--- src/rtl/inputc_mvc.sv ---
// Multi-VC router input channel: per-VC flit FIFOs, XY routing, wormhole lock
// and a round-robin VC selector feeding one switch request per cycle.
//
// state  | meaning
// IDLE   | no route held; a head at the front is routed, a stray body/tail is dropped
// ACTIVE | route latched in port_r; flits leave on grant until a tail is sent
module inputc_mvc #(
    parameter int NVC      = 2,
    parameter int DEPTH    = 4,
    parameter int DATAW    = 32,
    parameter int XW       = 4,
    parameter int YW       = 4,
    parameter int MY_XPOS  = 0,
    parameter int MY_YPOS  = 0,
    localparam int VW      = (NVC > 1) ? $clog2(NVC) : 1
) (
    input  logic             clk,
    input  logic             rst_,
    input  logic [DATAW-1:0] idata,
    input  logic             ivalid,
    input  logic [VW-1:0]    ivch,
    output logic [NVC-1:0]   ordy,
    output logic [NVC-1:0]   oack,
    output logic [NVC-1:0]   olck,
    input  logic [5*NVC-1:0] irdy,
    output logic             req,
    output logic [2:0]       port,
    output logic [VW-1:0]    ovch,
    input  logic             grt,
    output logic [DATAW-1:0] odata,
    output logic             ovalid,
    output logic             err
);
    localparam int AW = $clog2(DEPTH);
    localparam int CW = AW + 1;

    localparam logic [2:0] P_LOCAL = 3'd0;
    localparam logic [2:0] P_N     = 3'd1;
    localparam logic [2:0] P_E     = 3'd2;
    localparam logic [2:0] P_S     = 3'd3;
    localparam logic [2:0] P_W     = 3'd4;

    typedef enum logic {IDLE = 1'b0, ACTIVE = 1'b1} vc_state_t;

    logic [DATAW-1:0] mem [NVC][DEPTH];
    logic [AW-1:0]    wr_ptr [NVC];
    logic [AW-1:0]    rd_ptr [NVC];
    logic [CW-1:0]    count [NVC];
    vc_state_t        state [NVC];
    vc_state_t        state_nxt [NVC];
    logic [2:0]       port_r [NVC];
    logic [2:0]       port_nxt [NVC];
    logic [DATAW-1:0] front [NVC];
    logic [VW-1:0]    rr;
    logic [VW-1:0]    sel;
    logic [NVC-1:0]   push;
    logic [NVC-1:0]   pop;
    logic [NVC-1:0]   elig;
    logic [NVC-1:0]   bad_front;
    logic             send;
    logic             overflow;
    logic             bad_vch;

    function automatic logic [2:0] xy_route(input logic [XW-1:0] dx, input logic [YW-1:0] dy);
        if (int'(dx) > MY_XPOS)      return P_E;
        else if (int'(dx) < MY_XPOS) return P_W;
        else if (int'(dy) > MY_YPOS) return P_S;
        else if (int'(dy) < MY_YPOS) return P_N;
        else                         return P_LOCAL;
    endfunction

    always_comb begin
        for (int v = 0; v < NVC; v++) begin
            front[v] = mem[v][rd_ptr[v]];
            olck[v]  = (state[v] == ACTIVE);
            ordy[v]  = (count[v] != CW'(DEPTH));
        end
    end

    // A write to a full VC is dropped; an out-of-range VC number is a protocol error.
    always_comb begin
        push     = '0;
        overflow = 1'b0;
        bad_vch  = 1'b0;
        if (ivalid) begin
            if (int'(ivch) >= NVC)                bad_vch  = 1'b1;
            else if (count[ivch] == CW'(DEPTH))   overflow = 1'b1;
            else                                  push[ivch] = 1'b1;
        end
    end

    always_comb begin
        elig      = '0;
        bad_front = '0;
        for (int v = 0; v < NVC; v++) begin
            state_nxt[v] = state[v];
            port_nxt[v]  = port_r[v];
            case (state[v])
                IDLE: begin
                    if (count[v] != '0) begin
                        if (front[v][DATAW-2]) begin
                            port_nxt[v]  = xy_route(front[v][XW-1:0], front[v][XW+YW-1:XW]);
                            state_nxt[v] = ACTIVE;
                        end else begin
                            bad_front[v] = 1'b1;
                        end
                    end
                end
                ACTIVE: elig[v] = (count[v] != '0) && irdy[int'(port_r[v]) * NVC + v];
                default: state_nxt[v] = IDLE;
            endcase
        end

        req = 1'b0;
        sel = '0;
        for (int k = 0; k < NVC; k++) begin
            if (!req && elig[(int'(rr) + k) % NVC]) begin
                req = 1'b1;
                sel = VW'((int'(rr) + k) % NVC);
            end
        end

        send   = req & grt;
        port   = req ? port_r[sel] : 3'd0;
        ovch   = req ? sel : '0;
        ovalid = send;
        odata  = send ? front[sel] : '0;
        pop    = bad_front;
        if (send) begin
            pop[sel] = 1'b1;
            if (front[sel][DATAW-1]) state_nxt[sel] = IDLE;
        end
        oack = pop;
    end

    always_ff @(posedge clk) begin
        if (rst_) begin
            for (int v = 0; v < NVC; v++) begin
                wr_ptr[v] <= '0;
                rd_ptr[v] <= '0;
                count[v]  <= '0;
                state[v]  <= IDLE;
                port_r[v] <= P_LOCAL;
            end
            rr  <= '0;
            err <= 1'b0;
        end else begin
            for (int v = 0; v < NVC; v++) begin
                if (push[v]) wr_ptr[v] <= wr_ptr[v] + 1'b1;
                if (pop[v])  rd_ptr[v] <= rd_ptr[v] + 1'b1;
                case ({push[v], pop[v]})
                    2'b10:   count[v] <= count[v] + 1'b1;
                    2'b01:   count[v] <= count[v] - 1'b1;
                    default: count[v] <= count[v];
                endcase
                state[v]  <= state_nxt[v];
                port_r[v] <= port_nxt[v];
            end
            if (send) rr <= (int'(sel) == NVC - 1) ? '0 : sel + 1'b1;
            if (overflow || bad_vch || (|bad_front)) err <= 1'b1;
        end
    end

    always_ff @(posedge clk) begin
        for (int v = 0; v < NVC; v++) begin
            if (push[v]) mem[v][wr_ptr[v]] <= idata;
        end
    end

endmodule

--- config.mk ---
export PLATFORM = ihp-sg13g2
export DESIGN_NAME = inputc_mvc
export DESIGN_NICKNAME = d
export VERILOG_FILES = /design/src/rtl/inputc_mvc.sv
export SDC_FILE = /design/constraint.sdc
export NUM_CORES = 1
export LEC_CHECK = 0
export ABC_AREA = 1
export BUFFER_PORTS_ARGS = -buffer_cell sg13g2_buf_2
export CORE_MARGIN = 25
export CORE_UTILIZATION = 56
export CTS_CLUSTER_SIZE = 5
export DETAILED_ROUTE_END_ITERATION = 7
export HOLD_SLACK_MARGIN = 0.15
export PLACE_DENSITY = 0.77
export SLEW_MARGIN = 20
export SYNTH_ARGS = -nofsm -noshare
export SYNTH_HDL_FRONTEND = slang
export SYNTH_SLANG_ARGS = --single-unit
export TNS_END_PERCENT = 1
--- constraint.sdc ---
create_clock -name clk -period 3.75 [get_ports clk]
set_clock_uncertainty 0.2 [all_clocks]
set_input_delay 0.5625 -clock clk [delete_from_list [all_inputs] [get_ports clk]]
set_output_delay 0.5625 -clock clk [all_outputs]
set_load 0.02 [all_outputs]
# ---- After elaboration in Yosys (flattened, before gate mapping)
# Memories as Yosys holds them, arrays and structs flattened.
# Cells that the tools add are included.
dict set report word_totals {
  ff_bits 2
  ram_bits 278
  inputBits 47
  out_inout_bits 45
  memories 6
}
dict set report classes {
  n_addsub 11
  magnitude_cmp 20
  n_eq_ne 7
  mux 120
  bitwise 24
  reduce_logical 16
}
# name depth width rd rd_ports_with_merged_regs write_ports line
set memory_table {}
lappend memory_table {mem 2 128 2 0 1 45} ;# logic [DATAW-1:0] mem [NVC][DEPTH];
lappend memory_table {count 2 3 3 0 2 48} ;# logic [CW-1:0] count [NVC];
lappend memory_table {port_r 2 3 3 0 2 51} ;# logic [2:0] port_r [NVC];
lappend memory_table {rd_ptr 2 2 2 0 2 47} ;# logic [AW-1:0] rd_ptr [NVC];
lappend memory_table {wr_ptr 2 2 2 0 2 46} ;# logic [AW-1:0] wr_ptr [NVC];
lappend memory_table {state 2 1 2 0 2 49} ;# vc_state_t state [NVC];
# op count
set op_table {}
lappend op_table {{128-bit two-way mux} 4}
lappend op_table {{32-bit two-way mux} 10}
lappend op_table {{32-bit binary-select mux with 2-bit select} 2}
lappend op_table {{32-bit demux with 2-bit select} 2}
lappend op_table {{128-bit OR reduction} 1}
lappend op_table {{1-bit two-way mux} 69}
lappend op_table {{3-bit two-way mux} 15}
lappend op_table {{2-bit two-way mux} 13}
lappend op_table {{4-bit by 1-bit > comparator with 1-bit output, second input constant} 4}
lappend op_table {{1-bit OR} 14}
lappend op_table {{3-bit >= comparator, second input constant} 4}
lappend op_table {{2-bit NOT with 3-bit output} 4}
lappend op_table {{2-bit by 1-bit adder with 2-bit output, second input constant} 4}
lappend op_table {{1-bit logical AND} 8}
lappend op_table {{3-bit by 1-bit adder with 3-bit output, second input constant} 2}
lappend op_table {{1-bit by 2-bit < comparator with 1-bit output, second input constant} 3}
lappend op_table {{3-bit by 1-bit < comparator with 1-bit output, second input constant} 2}
lappend op_table {{3-bit != test, second input constant} 2}
lappend op_table {{3-bit nonzero test} 2}
lappend op_table {{2-bit OR reduction} 3}
lappend op_table {{3-bit by 1-bit subtractor with 3-bit output, second input constant} 2}
lappend op_table {{4-bit by 1-bit adder with 5-bit output, second input constant} 1}
lappend op_table {{4-bit by 5-bit < comparator with 1-bit output, second input constant} 1}
lappend op_table {{5-bit < comparator, second input constant} 1}
lappend op_table {{other kinds (19)} 25}

# ---- Logic depth before layout (Yosys ltp)
# Gate-level depths: netlist of the first run.
# An unclocked memory read counts as a cell.
dict set report depth {
  depth_word 26
  mapped_depth 15
  mapped_depth_nobuf 14
}

# ---- Worst setup path before layout of the first run
# Ideal clock, no wire load.
dict set report synth_path {
  path_kind {input-to-output}
  start {in irdy[5]}
  end {out odata[0]}
  t_arrival_ns 1.490
  required_time_ns 2.987
  setup_slack_ns 1.498
  path_stages 8
  n_path_buf 2
  cell_sequence {nand2_1 > nand3_1 > nand3_1 > a21oi_2 > nand2_2 > buf_8 > buf_1 > o21ai_1}
}
dict set report synth_between {
  word_cells_on_any_way 22
}
# element line
set synth_lines {}
lappend synth_lines {{from (decl)} 25} ;# input logic [5*NVC-1:0] irdy,
lappend synth_lines {{1-bit binary-select mux with 4-bit select (*)} 109} ;# ACTIVE: elig[v] = (count[v] != '0) && irdy[int'(port_r[v]) * NVC + v];
lappend synth_lines {{1-bit two-way mux (not written as such) (*) (2 in series)} 109}
lappend synth_lines {{1-bit logical AND (*)} 109}
lappend synth_lines {{1-bit two-way mux (*)} 98} ;# case (state[v])
lappend synth_lines {{1-bit two-way mux (not written as such) (2 in series)} 117} ;# if (!req && elig[(int'(rr) + k) % NVC]) begin
lappend synth_lines {{1-bit two-way mux} 117}
lappend synth_lines {{1-bit logical NOT} 117}
lappend synth_lines {{1-bit logical AND} 117}
lappend synth_lines {{1-bit two-way mux (*)} 117}
lappend synth_lines {{1-bit AND (*)} 123} ;# send = req & grt;
lappend synth_lines {{net ovalid} 31} ;# output logic ovalid,
lappend synth_lines {{32-bit two-way mux (*)} 127} ;# odata = send ? front[sel] : '0;
lappend synth_lines {{to (decl)} 30} ;# output logic [DATAW-1:0] odata,
# Mark *: on every way through the listed nets, which the timed path passes. The rest lies on a longest branch. The select of a mux whose other input is x is not followed.

# ---- Final worst setup path of the first run
dict set report layout_path {
  start {in irdy[3]}
  end {out odata[24]}
}
dict set report layout_between {
  elab_chain_len 16
  word_cells_on_any_way 22
}
# element line
set layout_lines {}
lappend layout_lines {{1-bit binary-select mux with 4-bit select (*)} 109}
lappend layout_lines {{1-bit two-way mux (not written as such) (*) (2 in series)} 109}
lappend layout_lines {{1-bit logical AND (*)} 109}
lappend layout_lines {{1-bit two-way mux (*)} 98}
lappend layout_lines {{1-bit two-way mux (not written as such) (2 in series)} 117}
lappend layout_lines {{1-bit two-way mux} 117}
lappend layout_lines {{1-bit logical NOT} 117}
lappend layout_lines {{1-bit logical AND} 117}
lappend layout_lines {{1-bit two-way mux} 117}
lappend layout_lines {{1-bit NOT with 2-bit output (not written as such)} 127}
lappend layout_lines {{32-bit two-way mux (not written as such) (3 in series)} 127}
lappend layout_lines {{32-bit two-way mux (*)} 127}
# Mark *: on every way between the ends. The rest lies on a longest branch, timed or not. The select of a mux whose other input is x is not followed.

==> flow_metrics.env, run 1 <==
export IMPL_crit_buf_inv=6
export IMPL_nWellTaps=0
export IMPL_final_cell_mix="o21ai_1, nand2_1, dfrbpq_1, tiehi, dlygate4sd3_1"
export IMPL_cts_buffers=65
export IMPL_final_common_cell="o21ai_1"
export IMPL_routed_wl_metal4_um=3300
export IMPL_first_global_vias=13400
export IMPL_grt_max_degree=9
export IMPL_min_period_ns=2.85
export IMPL_setup_viol=0
export IMPL_h_tree_depth=3
export IMPL_synth_comb_area_leader="simple AND/OR/NAND/NOR gates"
export IMPL_start_kind="primary input"
export IMPL_metal3_length_um=21800
export IMPL_fillers=1539
export IMPL_drt_total_wl_um=56300
export IMPL_p_leak_nw=815
export IMPL_num_vias=13200
export IMPL_path_max_fanout=8
export IMPL_total_power_mw=12.1
export IMPL_crit_arrival_ns=2.08
export IMPL_cts_sinks=278
export IMPL_worst_pin_slew_ns=0.408
export IMPL_synthCells=1583
export IMPL_hold_path_class="reg2reg"
export IMPL_cts_tree="done"
export IMPL_required_ns=2.99
export IMPL_holdBufCountCts=265
export IMPL_cts_root_buf="buf_8"
export IMPL_r2r_start="count[1][0]$_DFFE_PP_"
export IMPL_antenna_found_initial=0
export IMPL_die_w_um=259
export IMPL_coreArea_sq_mm=0.0424
export IMPL_post_route_period_util_pct=75.9
export IMPL_wl_per_cell_um=24.3
export IMPL_cpPeakStageDelay_ns=0.22
export IMPL_cts_setup_buffers=0
export IMPL_cp_top_family="buffers and inverters"
export IMPL_grtUsageTotal_pct=11.1
export IMPL_drv_fanout=0
export IMPL_cts_clk_slew_worst_paths_ns=0.02
export IMPL_yosys_register_bits=278
export IMPL_p_per_area_mw_per_mm2=352
export IMPL_syn_area_sq_mm=0.0244
export IMPL_placed_area_sq_mm=0.0274
export IMPL_crit_path_end_kind="output pin"
export IMPL_port_buffers=88
export IMPL_yosysWarningCount=1
export IMPL_finalSetupTns_ns=0
export IMPL_grt_overflow=0
export IMPL_cts_resized_gates=0
export IMPL_dr_pass1_iters=5
export IMPL_fin_area_sq_mm=0.0345
export IMPL_drv_cap=0
export IMPL_clk_path_buf_depth=3
export IMPL_synth_simple_area_share_pct=19.1
export IMPL_rows=54
export IMPL_dieHeight_um=259
export IMPL_synth_area_per_cell_sq_um=15.4
export IMPL_synthFlopType="dfrbpq_1"
export IMPL_crit_chain="buf_2, nand2_1, nand3_1, nand3_1, inv_2, nand2_2, nor2_2, inv_1, buf_1, buf_1, a21oi_1, or2_1, buf_2"
export IMPL_drtIter0Drc=988
export IMPL_layout_nets=2365
export IMPL_setup_slack_ns=0.905
export IMPL_final_core_util_pct=81.2
export IMPL_io_pins=92
export IMPL_n_antenna_cell=0
export IMPL_cp_slowest_cell="buf_1"
export IMPL_pre_cts_ws_ns=0.927
export IMPL_fmax_ghz=0.351
export IMPL_cp_num_cells=13
export IMPL_synth_cell_types=33
export IMPL_hold_violations=0
export IMPL_min_delay_start="err$_SDFFE_PP0P_"
export IMPL_instances_no_fill=2317
export IMPL_synthMuxAreaShare_pct=0.0744
export IMPL_min_path_cells=2
export IMPL_critPathKind="in2out"
export IMPL_dp_hpwl_um=34300
export IMPL_synth_compound_area_share_pct=18.1
export IMPL_drive_gt1_share_pct=7.60
export IMPL_area_growth_pct=41.3
export IMPL_metal2_length_um=31200
export IMPL_status="finished clean"
export IMPL_grt_pass1_wl_um=89700
export IMPL_ant_nets=0
export IMPL_rsz0062_at_grt="no"
export IMPL_r2r_cells=12
export IMPL_place_gp_congestion=0.506
export IMPL_yosysSeqAreaShare_pct=55.9
export IMPL_crit_start="irdy[3]"
export IMPL_fp_dieArea_sq_mm=0.0669
export IMPL_slew_viol_final=0
export IMPL_max_slew_margin_rel_pct=83.7
export IMPL_peakVddDrop_mv=11.7
export IMPL_initial_core_util_pct=57.5
export IMPL_insertion_delay_ns=0.33
export IMPL_synth_xor_area_share_pct=0.179
export IMPL_placed_cells=1986
export IMPL_viasPerCell=5.70
export IMPL_drc_errors=0
export IMPL_hold_ws_ns=0.148
-- cells in the mapped netlist, types with 2 or more instances --
cell type	instances	share of area [%]
inv_2	5	0.15
inv_1	125	2.8
nand3_1	74	2.8
nor2b_1	3	0.11
a21oi_1	125	4.7
nor2_2	4	0.18
xnor2_1	2	0.12
nand2_2	8	0.36
nor3_1	7	0.26
o21ai_1	343	13
dfrbpq_1	278	56
nand2_1	335	10
buf_2	40	1.5
buf_1	68	2.0
a21o_1	9	0.47
nand2b_1	98	3.6
or2_1	22	0.82
nand4_1	4	0.18
nand3b_1	3	0.16
nor2_1	16	0.48
a221oi_1	2	0.12
-- sequential cells by signal (all words and copies together), names as in the netlist --
signal / cells
rr: 1
rd_ptr: 4
state: 2
port_r: 4
count: 6
mem: 256
err: 1
wr_ptr: 4
-- power breakdown --
part	total [mW]	switching (mW)	internal, mW
clock	3.36	1.03	2.33
combinational	3.23	1.54	1.68
sequential	5.54	0.279	5.26
-- layer usage --
metal,vias up,global-route usage [%],part of all wire (%)
Metal1,6607,-,-
Metal4,14,0.699,5.9
Metal3,485,15.4,39
Metal2,6112,30.0,55
Metal5,-,0,0.16
-- path summary, 6_finish.rpt --
path                                               to  slack (ns)
worst max-delay path                        odata[24]        0.90
worst min register to register       err$_SDFFE_PP0P_        0.15
worst max register to register  mem[0][233]$_DFFE_PP_        1.55
worst min-delay path                 err$_SDFFE_PP0P_        0.15
-- final cells by class --
| class | instances | area [sq um] | area share [%] |
|---|---|---|---|
| Clock buffer | 65 | 2750 | 7.99 |
| Tie cell | 279 | 2020 | 5.88 |
| Inverter | 131 | 728 | 2.11 |
| Sequential cell | 278 | 13600 | 39.5 |
| Multi-Input combinational cell | 1062 | 9120 | 26.5 |
| Clock inverter | 1 | 7.26 | 0.0211 |
| Timing Repair Buffer | 501 | 6200 | 18.0 |
-- kinds of logic (layout without fill, tap and decap cells) --
kind of cell | after synthesis | in the layout
AND/OR/NAND/NOR | 578 | 578
AO/OA/AOI/OAI | 480 | 480
flip-flops | 278 | 278
buffers and inverters | 241 | 698
XOR/XNOR | 3 | 3
other | 2 | 279
multiplexers | 1 | 1
-- tightest hold or removal path: stages, from the launching register on --
cell      delay, ns
dfrbpq_1       0.18
nor3_1         0.04
a21oi_1        0.06
Note: power is estimated with default switching activity, not from simulation.
==> run 2, diff against run 1 <==
==> constraint.sdc (replaced) <==
create_clock -name clk -period 2.7 [get_ports clk]
set_clock_uncertainty 0.2 [all_clocks]
set_input_delay 0.405 -clock clk [delete_from_list [all_inputs] [get_ports clk]]
set_output_delay 0.405 -clock clk [all_outputs]
set_load 0.02 [all_outputs]
==> flow_metrics.env, run 2 (synthesized netlist as in run 1, its figures left out) <==
export IMPL_initial_core_util_pct=57.5
export IMPL_first_global_vias=13200
export IMPL_crit_arrival_ns=1.88
export IMPL_p_leak_nw=811
export IMPL_drv_cap=0
export IMPL_crit_buf_inv=4
export IMPL_final_common_cell="o21ai_1"
export IMPL_cp_slowest_cell="dfrbpq_1"
export IMPL_pre_cts_ws_ns=0.203
export IMPL_dr_pass1_iters=6
export IMPL_metal2_length_um=30300
export IMPL_num_vias=13200
export IMPL_post_route_period_util_pct=92.0
export IMPL_grt_max_degree=9
export IMPL_max_slew_margin_rel_pct=79.4
export IMPL_cts_buffers=65
export IMPL_drt_total_wl_um=55800
export IMPL_drv_fanout=0
export IMPL_h_tree_depth=3
export IMPL_critPathKind="reg2out"
export IMPL_drtIter0Drc=912
export IMPL_metal3_length_um=22200
export IMPL_min_period_ns=2.48
export IMPL_grt_pass1_wl_um=87900
export IMPL_placed_area_sq_mm=0.0275
export IMPL_total_power_mw=16.9
export IMPL_slew_viol_final=0
export IMPL_hold_path_class="reg2reg"
export IMPL_cp_top_family="simple AND/OR/NAND/NOR gates"
export IMPL_grt_overflow=0
export IMPL_cpPeakStageDelay_ns=0.22
export IMPL_layout_nets=2380
export IMPL_crit_path_end_kind="output pin"
export IMPL_start_kind="flip-flop"
export IMPL_routed_wl_metal4_um=3310
export IMPL_antenna_found_initial=0
export IMPL_rows=54
export IMPL_setup_slack_ns=0.216
export IMPL_rsz0062_at_grt="no"
export IMPL_path_max_fanout=8
export IMPL_crit_chain="nor3_2, nor2_1, nand3_1, inv_2, nand2_2, nor2_2, inv_4, buf_1, a21oi_1, or2_1, buf_2"
export IMPL_drc_errors=0
export IMPL_p_per_area_mw_per_mm2=487
export IMPL_insertion_delay_ns=0.33
export IMPL_io_pins=92
export IMPL_final_cell_mix="o21ai_1, nand2_1, dfrbpq_1, tiehi, dlygate4sd3_1"
export IMPL_grtUsageTotal_pct=11.0
export IMPL_n_antenna_cell=0
export IMPL_finalSetupTns_ns=0
export IMPL_wl_per_cell_um=23.9
export IMPL_required_ns=2.10
export IMPL_cts_tree="done"
export IMPL_fin_area_sq_mm=0.0347
export IMPL_ant_nets=0
export IMPL_area_growth_pct=42.1
export IMPL_largest_reg_flops=256
export IMPL_worst_pin_slew_ns=0.517
export IMPL_viasPerCell=5.68
export IMPL_cts_root_buf="buf_8"
export IMPL_cts_sinks=278
export IMPL_peakVddDrop_mv=9.79
export IMPL_status="finished clean"
export IMPL_die_w_um=259
export IMPL_clk_path_buf_depth=3
export IMPL_coreArea_sq_mm=0.0424
export IMPL_port_buffers=88
export IMPL_setup_viol=0
export IMPL_nWellTaps=0
export IMPL_place_gp_congestion=0.503
export IMPL_hold_violations=0
export IMPL_cts_clk_slew_worst_paths_ns=0.02
export IMPL_drive_gt1_share_pct=8.15
export IMPL_dp_hpwl_um=34900
export IMPL_dieHeight_um=259
export IMPL_fmax_ghz=0.403
export IMPL_fp_dieArea_sq_mm=0.0669
run 2: changes by cell type in the layout (fill, tap and decap cells not counted):
cell	before	now
inv_1	125	124
buf_8	9	10
buf_4	0	5
dlygate4sd3_1	265	267
inv_4	1	2
buf_2	89	96
run 2: what timing repair did:
action | in CTS | in global routing
hold endpoints to repair | 267 | 0
gates resized for setup | 1 | 1
endpoints found under the setup margin | 1 | 14
pin swaps | 0 | 2
setup buffers | 0 | 5
cloned | 0 | 0
hold buffers | 267 | 0
run 2: through the flow:
stage | utilization [%] | hold slack [ns] | std cells
after floorplan | - | 0.0657 | 1860
after global routing | 81.7 | 0.164 | 2332
final | 81.7 | 0.147 | 2332
after CTS | 81.6 | 0.151 | 2327
after global placement | 64.8 | 0.0749 | 1994
after detailed placement | 64.8 | 0.0788 | 1994
run 2: layout make-up:
cell class | instances | area, sq um
Clock buffer | 65 | 2750
Timing Repair Buffer | 516 | 6390
Sequential cell | 278 | 13600
Clock inverter | 1 | 7.26
Inverter | 131 | 733
Tie cell | 279 | 2020
Fill cell | 1520 | 7770
Multi-Input combinational cell | 1062 | 9120
run 2: report_power, final:
| part | internal [mW] | switching (mW) |
|---|---|---|
| sequential | 7.31 | 0.383 |
| combinational | 2.37 | 2.15 |
| clock | 3.23 | 1.43 |
run 2: per-layer routing:
layer	part of all wire, %	global-route usage [%]	vias up
Metal4	5.9	0.549	4
Metal5	0.050	0	-
Metal1	-	-	6650
Metal3	40	15.5	488
Metal2	54	29.4	6102
run 2: final timing paths:
kind	depth (start not counted)	to	startpoint	slack, ns
worst max-delay path	11	odata[8]	count[1][0]$_DFFE_PP_	0.22
worst min-delay path	2	err$_SDFFE_PP0P_	err$_SDFFE_PP0P_	0.15
worst max register to register	11	mem[0][211]$_DFFE_PP_	count[1][0]$_DFFE_PP_	0.65
worst min register to register	2	err$_SDFFE_PP0P_	err$_SDFFE_PP0P_	0.15
run 2: worst min-delay path, stage by stage, from the launching register on:
cell and delay, ns:
dfrbpq_1 0.18, nor3_1 0.05, a21oi_1 0.06
